File: config.mk
export PLATFORM = ihp-sg13g2
export DESIGN_NAME = prog_loader
export DESIGN_NICKNAME = d
export VERILOG_FILES = /design/src/rtl/opcodes_pkg.sv /design/src/rtl/prog_loader_pkg.sv /design/src/rtl/opcode_check.sv /design/src/rtl/prog_loader.sv
export SDC_FILE = /design/constraint.sdc
export NUM_CORES = 1
export LEC_CHECK = 0
export BUFFER_PORTS_ARGS = -buffer_cell sg13g2_buf_1
export CORE_MARGIN = 22
export CORE_UTILIZATION = 58
export CTS_CLUSTER_DIAMETER = 80
export DETAILED_ROUTE_END_ITERATION = 12
export GPL_TIMING_DRIVEN = 0
export PLACE_DENSITY = 0.9
export SETUP_SLACK_MARGIN = 0.5
export SLEW_MARGIN = 0
export SYNTH_ARGS = -nofsm -noshare
export SYNTH_HDL_FRONTEND = slang
export SYNTH_HIERARCHICAL = 1
export SYNTH_SLANG_ARGS = --single-unit
File: constraint.sdc
create_clock -name clk -period 2.3 [get_ports clk]
set_input_delay 0.69 -clock clk [delete_from_list [all_inputs] [get_ports clk]]
set_output_delay 0.69 -clock clk [all_outputs]
set_load 0.02 [all_outputs]
File: src/rtl/opcodes_pkg.sv
`default_nettype none
// ============================================================================
// Module      : opcodes_pkg
// Description : Shared processor opcode set (6-bit opcode field, byte0[7:2])
// Revision    : 1.0 - initial release
// ============================================================================
package opcodes_pkg;

  localparam logic [5:0] OP_NOP  = 6'h00;
  localparam logic [5:0] OP_ADD  = 6'h01;
  localparam logic [5:0] OP_ADDI = 6'h02;
  localparam logic [5:0] OP_SUB  = 6'h03;
  localparam logic [5:0] OP_SUBI = 6'h04;
  localparam logic [5:0] OP_MUL  = 6'h05;
  localparam logic [5:0] OP_MULI = 6'h06;
  localparam logic [5:0] OP_SHOW = 6'h07;
  localparam logic [5:0] OP_ADDS = 6'h08;
  localparam logic [5:0] OP_BREL = 6'h09;
  localparam logic [5:0] OP_BABS = 6'h0A;

endpackage
`default_nettype wire

File: src/rtl/prog_loader_pkg.sv
`default_nettype none
// ============================================================================
// Module      : prog_loader_pkg
// Description : Loader state encoding, stream header byte and error codes
// Revision    : 1.0 - initial release
// ============================================================================
package prog_loader_pkg;

  typedef enum logic [3:0] {
    ST_IDLE = 4'd0,
    ST_HDR  = 4'd1,
    ST_CNT  = 4'd2,
    ST_B0   = 4'd3,
    ST_B1   = 4'd4,
    ST_B2   = 4'd5,
    ST_WR   = 4'd6,
    ST_CSUM = 4'd7,
    ST_DONE = 4'd8,
    ST_ERR  = 4'd9
  } state_t;

  localparam logic [7:0] C_HDR_BYTE = 8'hA5;

  localparam logic [1:0] C_ERR_NONE = 2'b00;
  localparam logic [1:0] C_ERR_HDR  = 2'b01;
  localparam logic [1:0] C_ERR_OPC  = 2'b10;
  localparam logic [1:0] C_ERR_CSUM = 2'b11;

endpackage
`default_nettype wire

File: src/rtl/opcode_check.sv
`default_nettype none
// ============================================================================
// Module      : opcode_check
// Description : Combinational legality check of a 6-bit opcode against the
//               shared processor opcode set
// Revision    : 1.0 - initial release
// ============================================================================
module opcode_check
  import opcodes_pkg::*;
(
  input  logic [5:0] opcode,
  output logic       legal
);

  // Membership test against the shared opcode set
  always_comb begin
    legal = 1'b0;
    case (opcode)
      OP_NOP, OP_ADD, OP_ADDI, OP_SUB, OP_SUBI, OP_MUL,
      OP_MULI, OP_SHOW, OP_ADDS, OP_BREL, OP_BABS: legal = 1'b1;
      default: legal = 1'b0;
    endcase
  end

endmodule
`default_nettype wire

File: src/rtl/prog_loader.sv
`default_nettype none
// ============================================================================
// Module      : prog_loader
// Description : Receives a framed program byte stream (header, count,
//               3-byte instructions, XOR checksum) and writes it into
//               program memory while holding the processor
// Revision    : 1.0 - initial release
// ============================================================================
module prog_loader
  import prog_loader_pkg::*;
#(
  parameter int ADDR_W  = 6,
  parameter int INSTR_W = 24
) (
  input  logic               clk,
  input  logic               n_reset,
  input  logic               start,
  input  logic [7:0]         rx_data,
  input  logic               rx_valid,
  output logic               rx_ready,
  output logic               pm_we,
  output logic [ADDR_W-1:0]  pm_addr,
  output logic [INSTR_W-1:0] pm_wdata,
  output logic               cpu_hold,
  output logic               load_done,
  output logic               load_err,
  output logic [1:0]         err_code
);

  localparam int C_DEPTH = 1 << ADDR_W;

  state_t              r_state;
  state_t              w_state_n;
  logic [ADDR_W:0]     r_count;
  logic [ADDR_W:0]     r_words;
  logic [ADDR_W:0]     w_words_inc;
  logic                w_last;
  logic [ADDR_W-1:0]   r_addr;
  logic [7:0]          r_xor;
  logic [7:0]          r_b0;
  logic [7:0]          r_b1;
  logic [INSTR_W-1:0]  r_wdata;
  logic                w_opc_legal;
  logic                w_clear;
  logic                w_set_err;
  logic [1:0]          w_err_code;
  logic                w_set_done;

  opcode_check u_opcode_check (
    .opcode (rx_data[7:2]),
    .legal  (w_opc_legal)
  );

  assign w_words_inc = r_words + 1'b1;
  assign w_last      = (w_words_inc == r_count);

  assign pm_we    = (r_state == ST_WR);
  assign pm_addr  = r_addr;
  assign pm_wdata = r_wdata;
  // Processor stays held through an error so it never runs a partial image
  assign cpu_hold = (r_state != ST_IDLE) && (r_state != ST_DONE);

  // State register, reset asynchronously to IDLE
  always_ff @(posedge clk or negedge n_reset) begin
    if (!n_reset) begin
      r_state <= ST_IDLE;
    end else begin
      r_state <= w_state_n;
    end
  end

  // Next-state decode, byte acceptance and status strobes
  always_comb begin
    w_state_n  = r_state;
    rx_ready   = 1'b0;
    w_clear    = 1'b0;
    w_set_err  = 1'b0;
    w_err_code = C_ERR_NONE;
    w_set_done = 1'b0;
    case (r_state)
      ST_IDLE, ST_DONE, ST_ERR: begin
        if (start) begin
          w_state_n = ST_HDR;
          w_clear   = 1'b1;
        end
      end
      ST_HDR: begin
        rx_ready = 1'b1;
        if (rx_valid) begin
          if (rx_data == C_HDR_BYTE) begin
            w_state_n = ST_CNT;
          end else begin
            w_state_n  = ST_ERR;
            w_set_err  = 1'b1;
            w_err_code = C_ERR_HDR;
          end
        end
      end
      ST_CNT: begin
        rx_ready = 1'b1;
        if (rx_valid) begin
          if ((rx_data == 8'h00) || (int'(rx_data) > C_DEPTH)) begin
            w_state_n  = ST_ERR;
            w_set_err  = 1'b1;
            w_err_code = C_ERR_HDR;
          end else begin
            w_state_n = ST_B0;
          end
        end
      end
      ST_B0: begin
        rx_ready = 1'b1;
        if (rx_valid) begin
          if (w_opc_legal) begin
            w_state_n = ST_B1;
          end else begin
            w_state_n  = ST_ERR;
            w_set_err  = 1'b1;
            w_err_code = C_ERR_OPC;
          end
        end
      end
      ST_B1: begin
        rx_ready = 1'b1;
        if (rx_valid) begin
          w_state_n = ST_B2;
        end
      end
      ST_B2: begin
        rx_ready = 1'b1;
        if (rx_valid) begin
          w_state_n = ST_WR;
        end
      end
      ST_WR: begin
        w_state_n = w_last ? ST_CSUM : ST_B0;
      end
      ST_CSUM: begin
        rx_ready = 1'b1;
        if (rx_valid) begin
          if (rx_data == r_xor) begin
            w_state_n  = ST_DONE;
            w_set_done = 1'b1;
          end else begin
            w_state_n  = ST_ERR;
            w_set_err  = 1'b1;
            w_err_code = C_ERR_CSUM;
          end
        end
      end
      default: begin
        w_state_n = ST_IDLE;
      end
    endcase
  end

  // Datapath: status flags, word/address counters, byte assembly, running XOR
  always_ff @(posedge clk or negedge n_reset) begin
    if (!n_reset) begin
      load_done <= 1'b0;
      load_err  <= 1'b0;
      err_code  <= C_ERR_NONE;
      r_count   <= '0;
      r_words   <= '0;
      r_addr    <= '0;
      r_xor     <= 8'h00;
      r_b0      <= 8'h00;
      r_b1      <= 8'h00;
      r_wdata   <= '0;
    end else begin
      if (w_clear) begin
        load_done <= 1'b0;
        load_err  <= 1'b0;
        err_code  <= C_ERR_NONE;
        r_words   <= '0;
        r_xor     <= 8'h00;
      end
      if (w_set_err) begin
        load_err <= 1'b1;
        err_code <= w_err_code;
      end
      if (w_set_done) begin
        load_done <= 1'b1;
      end
      case (r_state)
        ST_CNT: begin
          if (rx_valid && (w_state_n == ST_B0)) begin
            r_count <= (ADDR_W + 1)'(rx_data);
            r_addr  <= '0;
          end
        end
        ST_B0: begin
          if (rx_valid) begin
            r_b0  <= rx_data;
            r_xor <= r_xor ^ rx_data;
          end
        end
        ST_B1: begin
          if (rx_valid) begin
            r_b1  <= rx_data;
            r_xor <= r_xor ^ rx_data;
          end
        end
        ST_B2: begin
          if (rx_valid) begin
            r_wdata <= INSTR_W'({r_b0, r_b1, rx_data});
            r_xor   <= r_xor ^ rx_data;
          end
        end
        ST_WR: begin
          r_words <= w_words_inc;
          // Address stops at the last written word so a full image never wraps
          if (!w_last) begin
            r_addr <= r_addr + 1'b1;
          end
        end
        default: begin
        end
      endcase
    end
  end

endmodule
`default_nettype wire
==> flow_metrics.py, run 1 <==
metrics = {
    "status": {
        "status": "finished, violations left",
        "violations": "fanout limit",
    },
    "logic_synthesis": {
        "yosysWarnings": 4,
        "yosysSeqAreaShare_pct": 53.75,
        "syn_area_um2": 6927,
        "synth_cell_type_count": 34,
        "synth-seq-cells": 76,
        "muxShareOfSynthArea_pct": 12.86,
        "synthXorXnorAreaFrac_pct": 2.934,
        "synthCells": 361,
        "synth-simple-area-share_pct": 16.50,
        "synth-compound-area-share_pct": 9.243,
        "synth_comb_area_leader": "simple AND/OR/NAND/NOR gates",
        "avgSynthCellArea_um2": 19.19,
        "syn_nets": 373,
    },
    "pwr": {
        "ir_worst_vdd_uv": 2615,
        "p_per_area_nw_per_um2": 367.0,
        "power.total_mw": 3.063,
        "cellLeakagePower_nw": 270.3,
    },
    "detailed_routing": {
        "drtIter0Drc": 245,
        "avgRoutedWirePerCell_um": 30.91,
        "dr.pass1.iters": 4,
        "viasPerCell": 6.802,
        "postRouteWirelength_um": 14650,
        "drc": 0,
        "antenna_left": 0,
        "vias": 3224,
    },
    "final_layout": {
        "seqCellArea_um2": 3725,
        "nFillCells": 450,
        "num_antenna_cells": 0,
        "final_common_cell": "buf_1",
        "final_cell_mix": "buf_1 (86), dfrbpq_1 (75), mux2_1 (48)",
        "nets": 484,
        "drive_above_1_share_pct": 13.50,
        "area_delta_synth_final_pct": 20.48,
        "multi_input_area_um2": 2901,
    },
    "setup_path": {
        "setup.worst_path.start_class": "flop",
        "r2r_end": "pm_addr[1]",
        "r2r_cells": 12,
        "cp.required_ps": 1610,
        "criticalPathCategory": "reg2out",
        "reg2reg_from": "r_state[1]",
        "cp.arrival_ps": 1150,
        "ff2ff_setup_slack_ps": 510,
        "endpoint_kind": "output pin",
        "crit_fanout": 4,
    },
    "sta": {
        "relSlewSlack_pct": 77.49,
        "drv_fanout": 1,
        "fmax_mhz": 544.5,
        "whs_ps": 304.4,
        "finalWorstSetupSlack_ps": 463.5,
        "drv_slew": 0,
        "worst_pin_slew_ps": 564.5,
        "setup_tns_ps": 0,
        "period_needed_ps": 1837,
        "period_share_pct": 79.85,
        "setup_viol": 0,
        "rsz0062_at_grt": "yes",
        "finalHoldViolations": 0,
        "skew_ps": 9.807,
    },
    "grt": {
        "antenna_found_initial": 0,
        "grt_pass1_wl_um": 21320,
        "grt_overflow": 0,
        "grt_max_degree": 17,
        "grt_pass1_vias": 3062,
        "track_usage_pct": 8.175,
    },
    "clock_network": {
        "clk_latency_ps": 340,
        "cts-buffers-inserted": 17,
        "clkTransAtPathRegs_ps": 30,
        "cts_root_buffer": "buf_4",
        "cts.sinks": 76,
        "cts_tree": "built",
        "htreeDepth": 4,
        "clock_path_buffers": 2,
        "postCtsHoldBufs": 0,
    },
    "floorplanning": {
        "die_w_um": 153.3,
        "core_um2": 11530,
        "fp-row-count": 28,
        "boundaryPins": 49,
        "die_area_um2": 23500,
        "tap_cells": 0,
        "dieHeight_um": 153.3,
        "start_util_pct": 60.07,
    },
    "place": {
        "gp_congestion": 0.5117,
        "pre_cts_ws_ps": -134.3,
        "io_buffers": 46,
        "dp_hpwl_um": 10090,
    },
    "min_path": {
        "min-delay-start": "err_code[1]",
        "hp-class": "reg2reg",
        "hold_end": "err_code[1]",
        "hold_path_depth": 2,
    },
    "run": {
        "drv_cap": 0,
    },
}
## registers in the layout (all words and copies together), names as in the netlist
| signal | count |
|---|---|
| err_code | 2 |
| load_done | 1 |
| load_err | 1 |
| pm_addr | 6 |
| pm_wdata | 24 |
| r_b0 | 8 |
| r_b1 | 8 |
| r_count | 7 |
| r_state | 4 |
| r_words | 7 |
| r_xor | 8 |
## timing repair
item	CTS	global route
setup buffers	5	9
resized for setup	25	13
setup endpoints to repair	25	24
pin swaps	2	5
## cell families after synthesis
group,after synthesis
mux,49
flops,76
simple gates,120
compound gates,64
buf+inv,38
xor+xnor,14
## where the power goes
group | switching, mW | internal [mW]
registers | 0.0237 | 1.85
clock network | 0.348 | 0.529
logic | 0.189 | 0.122
total | 0.561 | 2.50
## worst max-delay path: stages, from the launching register on
cell      delay [ps]
dfrbpq_1         170
buf_2             90
buf_8             80
nand2b_1          70
or2_1            160
inv_4             40
buf_8             80
buf_16            70
buf_16            60
## per-stage QoR
stage	instances	util, %	instance area [µm²]
floorplan	361	-	7045
global placement	407	63.99	7379
detailed placement	439	66.00	7611
CTS	465	70.97	8185
global route	474	72.37	8346
finish	474	72.37	8346
## metal layers
layer   track usage [%]  wire length, µm  part of all wire [%]  vias to the layer above
Metal3            11.83             5954                    41                      149
Metal2            22.02             7971                    54                     1520
Metal4          0.09745              724                   4.9                        0
Metal5                0                0                     0                        -
Metal1                -                -                     -                     1555
## layout make-up
type                    instances  share of cell area, %
multi-input cells             247                  34.76
clock buffers                  17                  4.696
clock inverters                 4                 0.2609
plain buffers                  27                  4.935
repair buffers                 92                  9.935
flip-flops and latches         76                  44.63
inverters                      11                 0.7826
## how the worst max path moves through the flow
stage | start | end | slack (ps)
2_1_floorplan | rx_data[4] | pm_addr[0] | 470
3_3_place_gp | n_reset | r_count[5] | -380
3_5_place_dp | rx_valid | pm_wdata[14] | -130
4_1_cts | r_state[1] | pm_we | 470
5_1_grt | r_state[1] | pm_we | 400
6_report | r_state[1] | pm_we | 460
## Yosys cell counts
cell	n	area share, %
nand3_1	16	2.1
a22oi_1	5	0.78
buf_2	8	1.0
or3_1	3	0.55
mux2_1	48	13
and2_1	8	1.0
dfrbpq_1	76	54
xor2_1	10	2.1
a21o_1	8	1.5
o21ai_1	38	5.0
buf_1	15	1.6
mux2_2	1	0.29
nand3b_1	8	1.5
or2_1	3	0.39
nand4_1	4	0.63
and3_2	1	0.18
nand2_1	14	1.5
nor4_1	4	0.63
a221oi_1	3	0.63
nand2b_1	16	2.1
a21oi_2	1	0.21
nor3_2	1	0.24
a21oi_1	9	1.2
or2_2	1	0.16
buf_8	3	1.0
and3_1	4	0.73
buf_4	1	0.21
nor4_2	2	0.63
nor3_1	11	1.4
nor2_1	18	1.9
or3_2	1	0.21
inv_1	11	0.86
xnor2_1	4	0.84
nor2b_1	5	0.65
Power figures use the tool's default switching activity.
==> run 2, diff against run 1 <==
--- a/config.mk
+++ b/config.mk
@@ -5,13 +5,14 @@
 export SDC_FILE = /design/constraint.sdc
 export NUM_CORES = 1
 export LEC_CHECK = 0
+export ABC_AREA = 1
 export BUFFER_PORTS_ARGS = -buffer_cell sg13g2_buf_1
 export CORE_MARGIN = 22
-export CORE_UTILIZATION = 58
+export CORE_UTILIZATION = 52
 export CTS_CLUSTER_DIAMETER = 80
 export DETAILED_ROUTE_END_ITERATION = 12
 export GPL_TIMING_DRIVEN = 0
-export PLACE_DENSITY = 0.9
+export PLACE_DENSITY = 0.86
 export SETUP_SLACK_MARGIN = 0.5
 export SLEW_MARGIN = 0
 export SYNTH_ARGS = -nofsm -noshare
==> constraint.sdc (replaced) <==
create_clock -name clk -period 1.65 [get_ports clk]
set_input_delay 0.495 -clock clk [delete_from_list [all_inputs] [get_ports clk]]
set_output_delay 0.495 -clock clk [all_outputs]
set_load 0.02 [all_outputs]
==> run 2 against run 1 <==
  * The flow still finishes with violations (fanout limit)
  * Worst setup slack lost 400 ps
  * Clock power rose by 44%
  * Global-route usage rose by 0.31 points
  * Sequential power up 73%
  * Final area is 8.1% higher
  * Clock skew increased by 1.6 ps
  * Register-to-register slack lost 440 ps
  * First-iteration DRC count is 66% higher
  * Critical endpoint is now r_count[3]
  * Non-clock buffer count rose by 45
  * Largest power group unchanged
  * Total power up 98%
==> flow_metrics.py, run 2 <==
metrics = {
    "sta": {
        "setup_viol": 0,
        "worst_pin_slew_ps": 444.4,
        "drv_slew": 0,
        "period_share_pct": 96.04,
        "relSlewSlack_pct": 82.28,
        "skew_ps": 11.37,
        "fmax_mhz": 631.1,
        "drv_fanout": 1,
        "setup_tns_ps": 0,
        "rsz0062_at_grt": "yes",
        "finalHoldViolations": 0,
        "period_needed_ps": 1585,
        "finalWorstSetupSlack_ps": 65.35,
    },
    "detailed_routing": {
        "drtIter0Drc": 406,
        "metal4_length_um": 2208,
        "vias": 3819,
        "drc": 0,
        "metal2_length_um": 8852,
        "dr.pass1.iters": 5,
        "viasPerCell": 6.747,
        "postRouteWirelength_um": 17550,
        "wl_metal3_um": 6461,
        "avgRoutedWirePerCell_um": 31.01,
        "antenna_left": 0,
    },
    "final_layout": {
        "final_cell_mix": "buf_1 (85), nand2_1 (69), buf_8 (62)",
        "drive_above_1_share_pct": 31.80,
        "nFillCells": 436,
        "num_antenna_cells": 0,
        "nets": 576,
        "final_common_cell": "buf_1",
        "area_delta_synth_final_pct": 40.37,
        "largest_reg_flops": 24,
    },
    "pwr": {
        "ir_worst_vdd_uv": 8310,
        "cellLeakagePower_nw": 294.0,
        "p_per_area_nw_per_um2": 671.3,
        "power.total_mw": 6.056,
    },
    "logic_synthesis": {
        "yosysSeqAreaShare_pct": 57.93,
        "syn_nets": 403,
        "yosysTopAreaCellShare_pct": 57.93,
        "yosysWarnings": 4,
        "synth_cell_type_count": 26,
        "syn_area_um2": 6427,
        "synth_area_leaders": "dfrbpq_1 (58%), nand2_1 (8.8%), o21ai_1 (5.6%)",
        "synth.most_common_cell": "nand2_1",
        "avgSynthCellArea_um2": 16.44,
        "synth_commonest_cells": "nand2_1 (78), dfrbpq_1 (76), inv_1 (44)",
        "synthCells": 391,
        "yosysTopAreaCell": "dfrbpq_1",
        "synthFlopType": "dfrbpq_1",
        "synth-seq-cells": 76,
    },
    "floorplanning": {
        "boundaryPins": 49,
        "start_util_pct": 52.87,
        "dieHeight_um": 155.2,
        "die_w_um": 155.2,
        "fp-row-count": 29,
        "tap_cells": 0,
        "core_um2": 12150,
        "die_area_um2": 24080,
    },
    "setup_path": {
        "crit_path_cell_trace": "nand2_2, buf_1, nor4_1, nand3_1, buf_4, buf_4, buf_2, o21ai_1",
        "cpPeakStageDelay_ps": 350,
        "cp.required_ps": 1850,
        "cp_num_buf_inv": 4,
        "endpoint_kind": "flop",
        "cp.arrival_ps": 1790,
        "cpLargestDelayFamily": "simple AND/OR/NAND/NOR gates",
        "setup.worst_path.start_class": "flop",
        "criticalPathCategory": "reg2reg",
        "critPathSlowestCell": "nor4_1",
        "cpMostUsedCell": "buf_4",
        "crit_fanout": 8,
    },
    "clock_network": {
        "clkTransAtPathRegs_ps": 40,
        "clk_latency_ps": 350,
        "cts-buffers-inserted": 17,
        "cts.sinks": 76,
        "cts_root_buffer": "buf_4",
        "cts_tree": "built",
        "clock_path_buffers": 2,
        "htreeDepth": 4,
    },
    "place": {
        "gp_congestion": 0.5005,
        "pre_cts_ws_ps": -139.6,
        "io_buffers": 48,
        "dp_hpwl_um": 9500,
    },
    "min_path": {
        "hp-class": "reg2reg",
    },
    "grt": {
        "grt_overflow": 0,
        "grt_pass1_wl_um": 22850,
        "grt_pass1_vias": 3393,
        "track_usage_pct": 8.486,
        "grt_max_degree": 17,
        "antenna_found_initial": 0,
    },
    "status": {
        "status": "finished, violations left",
        "violations": "fanout limit",
    },
    "run": {
        "drv_cap": 0,
    },
}
run 2: cell types whose count changed in the layout (fill, tap and decap cells not counted), sizes merged, moves of 6 or more:
cell,before,now
mux2,49,9
buf,136,181
nor3,12,5
nor2,18,33
a21o,8,0
a21oi,10,26
and2,8,0
nand3b,8,1
inv,15,50
nand2,14,83
nand2b,16,9
nand3,16,22
run 2: logic make-up (layout without fill, tap and decap cells):
logic type | count (synthesis) | count (layout) | share of synthesized area [%]
flip-flops | 76 | 76 | 57.93
XOR/XNOR | 14 | 14 | 3.162
AND/OR/NAND/NOR | 167 | 167 | 21.20
buffers and inverters | 56 | 231 | 5.138
AO/OA/AOI/OAI | 69 | 69 | 10.02
multiplexers | 9 | 9 | 2.541
run 2: what timing repair did:
action | in CTS | in global routing
hold buffers | 0 | 0
pin swaps | 9 | 7
setup endpoints to repair | 108 | 116
hold endpoints to repair | 0 | 0
setup buffers | 58 | 25
gates resized for setup | 101 | 93
run 2: worst paths after layout:
check	startpoint	slack [ps]	cells past startpoint	endpoint
hold reg to reg	r_b1[5]	300	2	pm_wdata[13]
setup reg to reg	r_state[1]	70	8	r_count[3]
max in group asynchronous	n_reset	590	4	pm_addr[3]
setup / recovery	r_state[1]	70	8	r_count[3]
min in group asynchronous	n_reset	570	2	r_b0[3]
hold / removal	r_b1[5]	300	2	pm_wdata[13]
run 2: area by class of cell:
type | instances | area [µm²] | area share (%)
Timing Repair Buffer | 154 | 1927 | 21.36
Clock inverter | 4 | 21.77 | 0.2414
Multi-Input combinational cell | 259 | 2482 | 27.51
Sequential cell | 76 | 3794 | 42.06
Buffer | 10 | 123.4 | 1.368
Clock buffer | 17 | 391.9 | 4.344
Inverter | 46 | 281.2 | 3.117
run 2: stage by stage:
| step | util, % | cells | hold WS (ps) | cell area, µm² |
|---|---|---|---|---|
| 6_report | 74.22 | 566 | 296.5 | 9021 |
| 5_1_grt | 74.22 | 566 | 315.3 | 9021 |
| 4_1_cts | 67.41 | 541 | 295.1 | 8194 |
| 3_5_place_dp | 57.53 | 462 | 282.1 | 6993 |
| 3_3_place_gp | 56.16 | 439 | 278.9 | 6826 |
| 2_1_floorplan | - | 391 | 267.9 | 6477 |
run 2: metal layers:
layer | global-route usage (%) | vias to the layer above | share of wire [%]
Metal5 | 0 | - | 0.15
Metal2 | 23.09 | 1802 | 50
Metal4 | 1.478 | 8 | 13
Metal1 | - | 1689 | -
Metal3 | 11.08 | 320 | 37
run 2: power breakdown:
part / switching, mW / internal [mW]
clock: 0.521 / 0.739
combinational: 0.747 / 0.814
sequential: 0.188 / 3.05
total: 1.46 / 4.60
run 2: worst min-delay path, cell delays in order, from the launching register on:
cell,delay [ps]
dfrbpq_1,170
inv_1,40
a21oi_1,60
==> run 3, diff against run 2 <==
--- a/config.mk
+++ b/config.mk
@@ -8,11 +8,12 @@
 export ABC_AREA = 1
 export BUFFER_PORTS_ARGS = -buffer_cell sg13g2_buf_1
 export CORE_MARGIN = 22
-export CORE_UTILIZATION = 52
+export CORE_UTILIZATION = 53
+export CTS_BUF_LIST = sg13g2_buf_8
 export CTS_CLUSTER_DIAMETER = 80
 export DETAILED_ROUTE_END_ITERATION = 12
 export GPL_TIMING_DRIVEN = 0
-export PLACE_DENSITY = 0.86
+export PLACE_DENSITY = 0.87
 export SETUP_SLACK_MARGIN = 0.5
 export SLEW_MARGIN = 0
 export SYNTH_ARGS = -nofsm -noshare
==> run 3 against run 2 <==
  * The run still ends with fanout limit unresolved
  * Clock power is essentially flat
  * Worst hold slack lost 0.63 ps
  * Final cell count grew 4.1%
  * Combinational power shrank 20%
  * Clock skew shrank 3.9 ps
  * Worst setup slack gained 26 ps
  * Sequential share of layout area shrank 0.86 points
  * Largest cell class unchanged
==> flow_metrics.py, run 3 (synthesis gave the netlist of run 2 again) <==
metrics = {
    "setup_path": {
        "reg2reg_from": "r_state[3]",
        "r2r_end": "pm_addr[0]",
        "cp.required_ps": 1760,
        "setup.worst_path.start_class": "flop",
        "r2r_cells": 14,
        "ff2ff_setup_slack_ps": 90,
        "criticalPathCategory": "reg2reg",
        "crit_start": "r_state[3]",
        "crit_fanout": 4,
        "cp.arrival_ps": 1670,
        "endpoint_kind": "flop",
        "cp-endpoint": "pm_addr[0]",
    },
    "final_layout": {
        "drive_above_1_share_pct": 26.32,
        "final_core_util_pct": 77.98,
        "nets": 599,
        "stdcell_area_um2": 9072,
        "largest_reg_flops": 24,
        "num_antenna_cells": 0,
        "area_delta_synth_final_pct": 41.16,
        "nFillCells": 357,
        "final_common_cell": "buf_1",
        "final_cell_mix": "buf_1 (126), dfrbpq_1 (68), nand2_1 (56)",
    },
    "grt": {
        "antenna_found_initial": 0,
        "grt_pass1_vias": 3526,
        "grt_max_degree": 17,
        "track_usage_pct": 9.762,
        "grt_pass1_wl_um": 25400,
        "grt_overflow": 0,
    },
    "sta": {
        "fmax_mhz": 641.7,
        "worst_pin_slew_ps": 323.1,
        "period_needed_ps": 1558,
        "setup_tns_ps": 0,
        "rsz0062_at_grt": "yes",
        "setup_viol": 0,
        "period_share_pct": 94.45,
        "skew_ps": 7.511,
        "drv_fanout": 1,
        "drv_slew": 0,
        "relSlewSlack_pct": 87.11,
        "finalHoldViolations": 0,
    },
    "detailed_routing": {
        "drc": 0,
        "drtIter0Drc": 536,
        "avgRoutedWirePerCell_um": 33.75,
        "dr.pass1.iters": 5,
        "vias": 4127,
        "viasPerCell": 7.007,
        "antenna_left": 0,
        "postRouteWirelength_um": 19880,
    },
    "pwr": {
        "pwr-share-clk_pct": 22.5,
        "p_seq_share_pct": 55.7,
        "power.total_mw": 5.723,
        "ir_worst_vdd_uv": 7969,
        "switching_share_pct": 25.73,
        "p_comb_share_pct": 21.8,
        "p_sw_mw": 1.473,
        "p_int_mw": 4.250,
        "cellLeakagePower_nw": 260.0,
        "p_per_area_nw_per_um2": 630.8,
    },
    "status": {
        "violations": "fanout limit",
        "status": "finished, violations left",
    },
    "clock_network": {
        "htreeDepth": 4,
        "clk_latency_ps": 230,
        "cts-buffers-inserted": 17,
        "clkTransAtPathRegs_ps": 30,
        "cts_root_buffer": "buf_8",
        "cts_tree": "built",
        "clock_path_buffers": 2,
        "cts.sinks": 76,
    },
    "floorplanning": {
        "die_area_um2": 23750,
        "boundaryPins": 49,
        "dieHeight_um": 154.1,
        "core_um2": 11630,
        "die_w_um": 154.1,
        "tap_cells": 0,
        "start_util_pct": 55.24,
        "fp-row-count": 28,
    },
    "min_path": {
        "hp-class": "reg2reg",
    },
    "place": {
        "io_buffers": 48,
        "dp_hpwl_um": 9663,
        "gp_congestion": 0.5217,
        "dpl_cell_area_um2": 7007,
    },
    "run": {
        "drv_cap": 0,
    },
}
[run 3: through the flow]
stage | hold slack [ps] | setup WS, ps | std cells
2_1_floorplan | 267.9 | 359.9 | 391
3_3_place_gp | 278.3 | -845.7 | 439
3_5_place_dp | 283.8 | -96.23 | 464
4_1_cts | 292.7 | 322.0 | 558
5_1_grt | 303.6 | 33.68 | 589
6_report | 295.9 | 91.59 | 589
[run 3: final cells by class]
cell class                 instances  area (µm²)  share of cell area, %
sequential                        76        3738                  41.20
multi-input combinational        259        2598                  28.64
timing repair buffer             177        1856                  20.46
clock buffer                      17       401.0                  4.420
inverter                          46       290.3                  3.200
buffer                            10       166.9                  1.840
clock inverter                     4       21.77                 0.2400
[run 3: repair_timing]
item	in CTS	in global routing
setup buffers	73	31
pin swaps	34	26
gates resized for setup	90	79
endpoints found under the setup margin	68	76
hold buffers	0	0
[run 3: worst min-delay path by stage]
stage | start | to | cells after the start
floorplan | r_words[6] | r_words[6] | 2
global placement | r_b0[3] | r_b0[3] | 2
detailed placement | r_b0[3] | r_b0[3] | 2
CTS | r_b0[3] | r_b0[3] | 2
global route | r_b1[7] | pm_wdata[15] | 2
finish | r_b1[7] | pm_wdata[15] | 2
[run 3: critical path: stages, from the launching register on]
cell	delay [ps]
dfrbpq_2	210
inv_2	60
nand2_2	100
nor2_2	170
nand2_2	80
a21oi_1	80
nand2_1	100
nor2_2	90
nand2_2	80
nor2_2	70
nand2_2	130
nand2_2	110
buf_8	90
nand2_2	40
nand2_2	40
[run 3: power by group through the flow]
stage               registers (mW)  logic [mW]  clock network, mW
CTS                           3.14        1.01               1.25
global placement              3.16       0.772                  0
finish                        3.19        1.25               1.29
floorplan                     3.26       0.372                  0
detailed placement            3.17       0.808                  0
global route                  3.20        1.33               1.36
[run 3: metal layers]
metal,routed length (µm),global-route usage [%]
Metal3,7111,12.66
Metal4,3195,2.216
Metal5,143,0
Metal2,9428,26.12
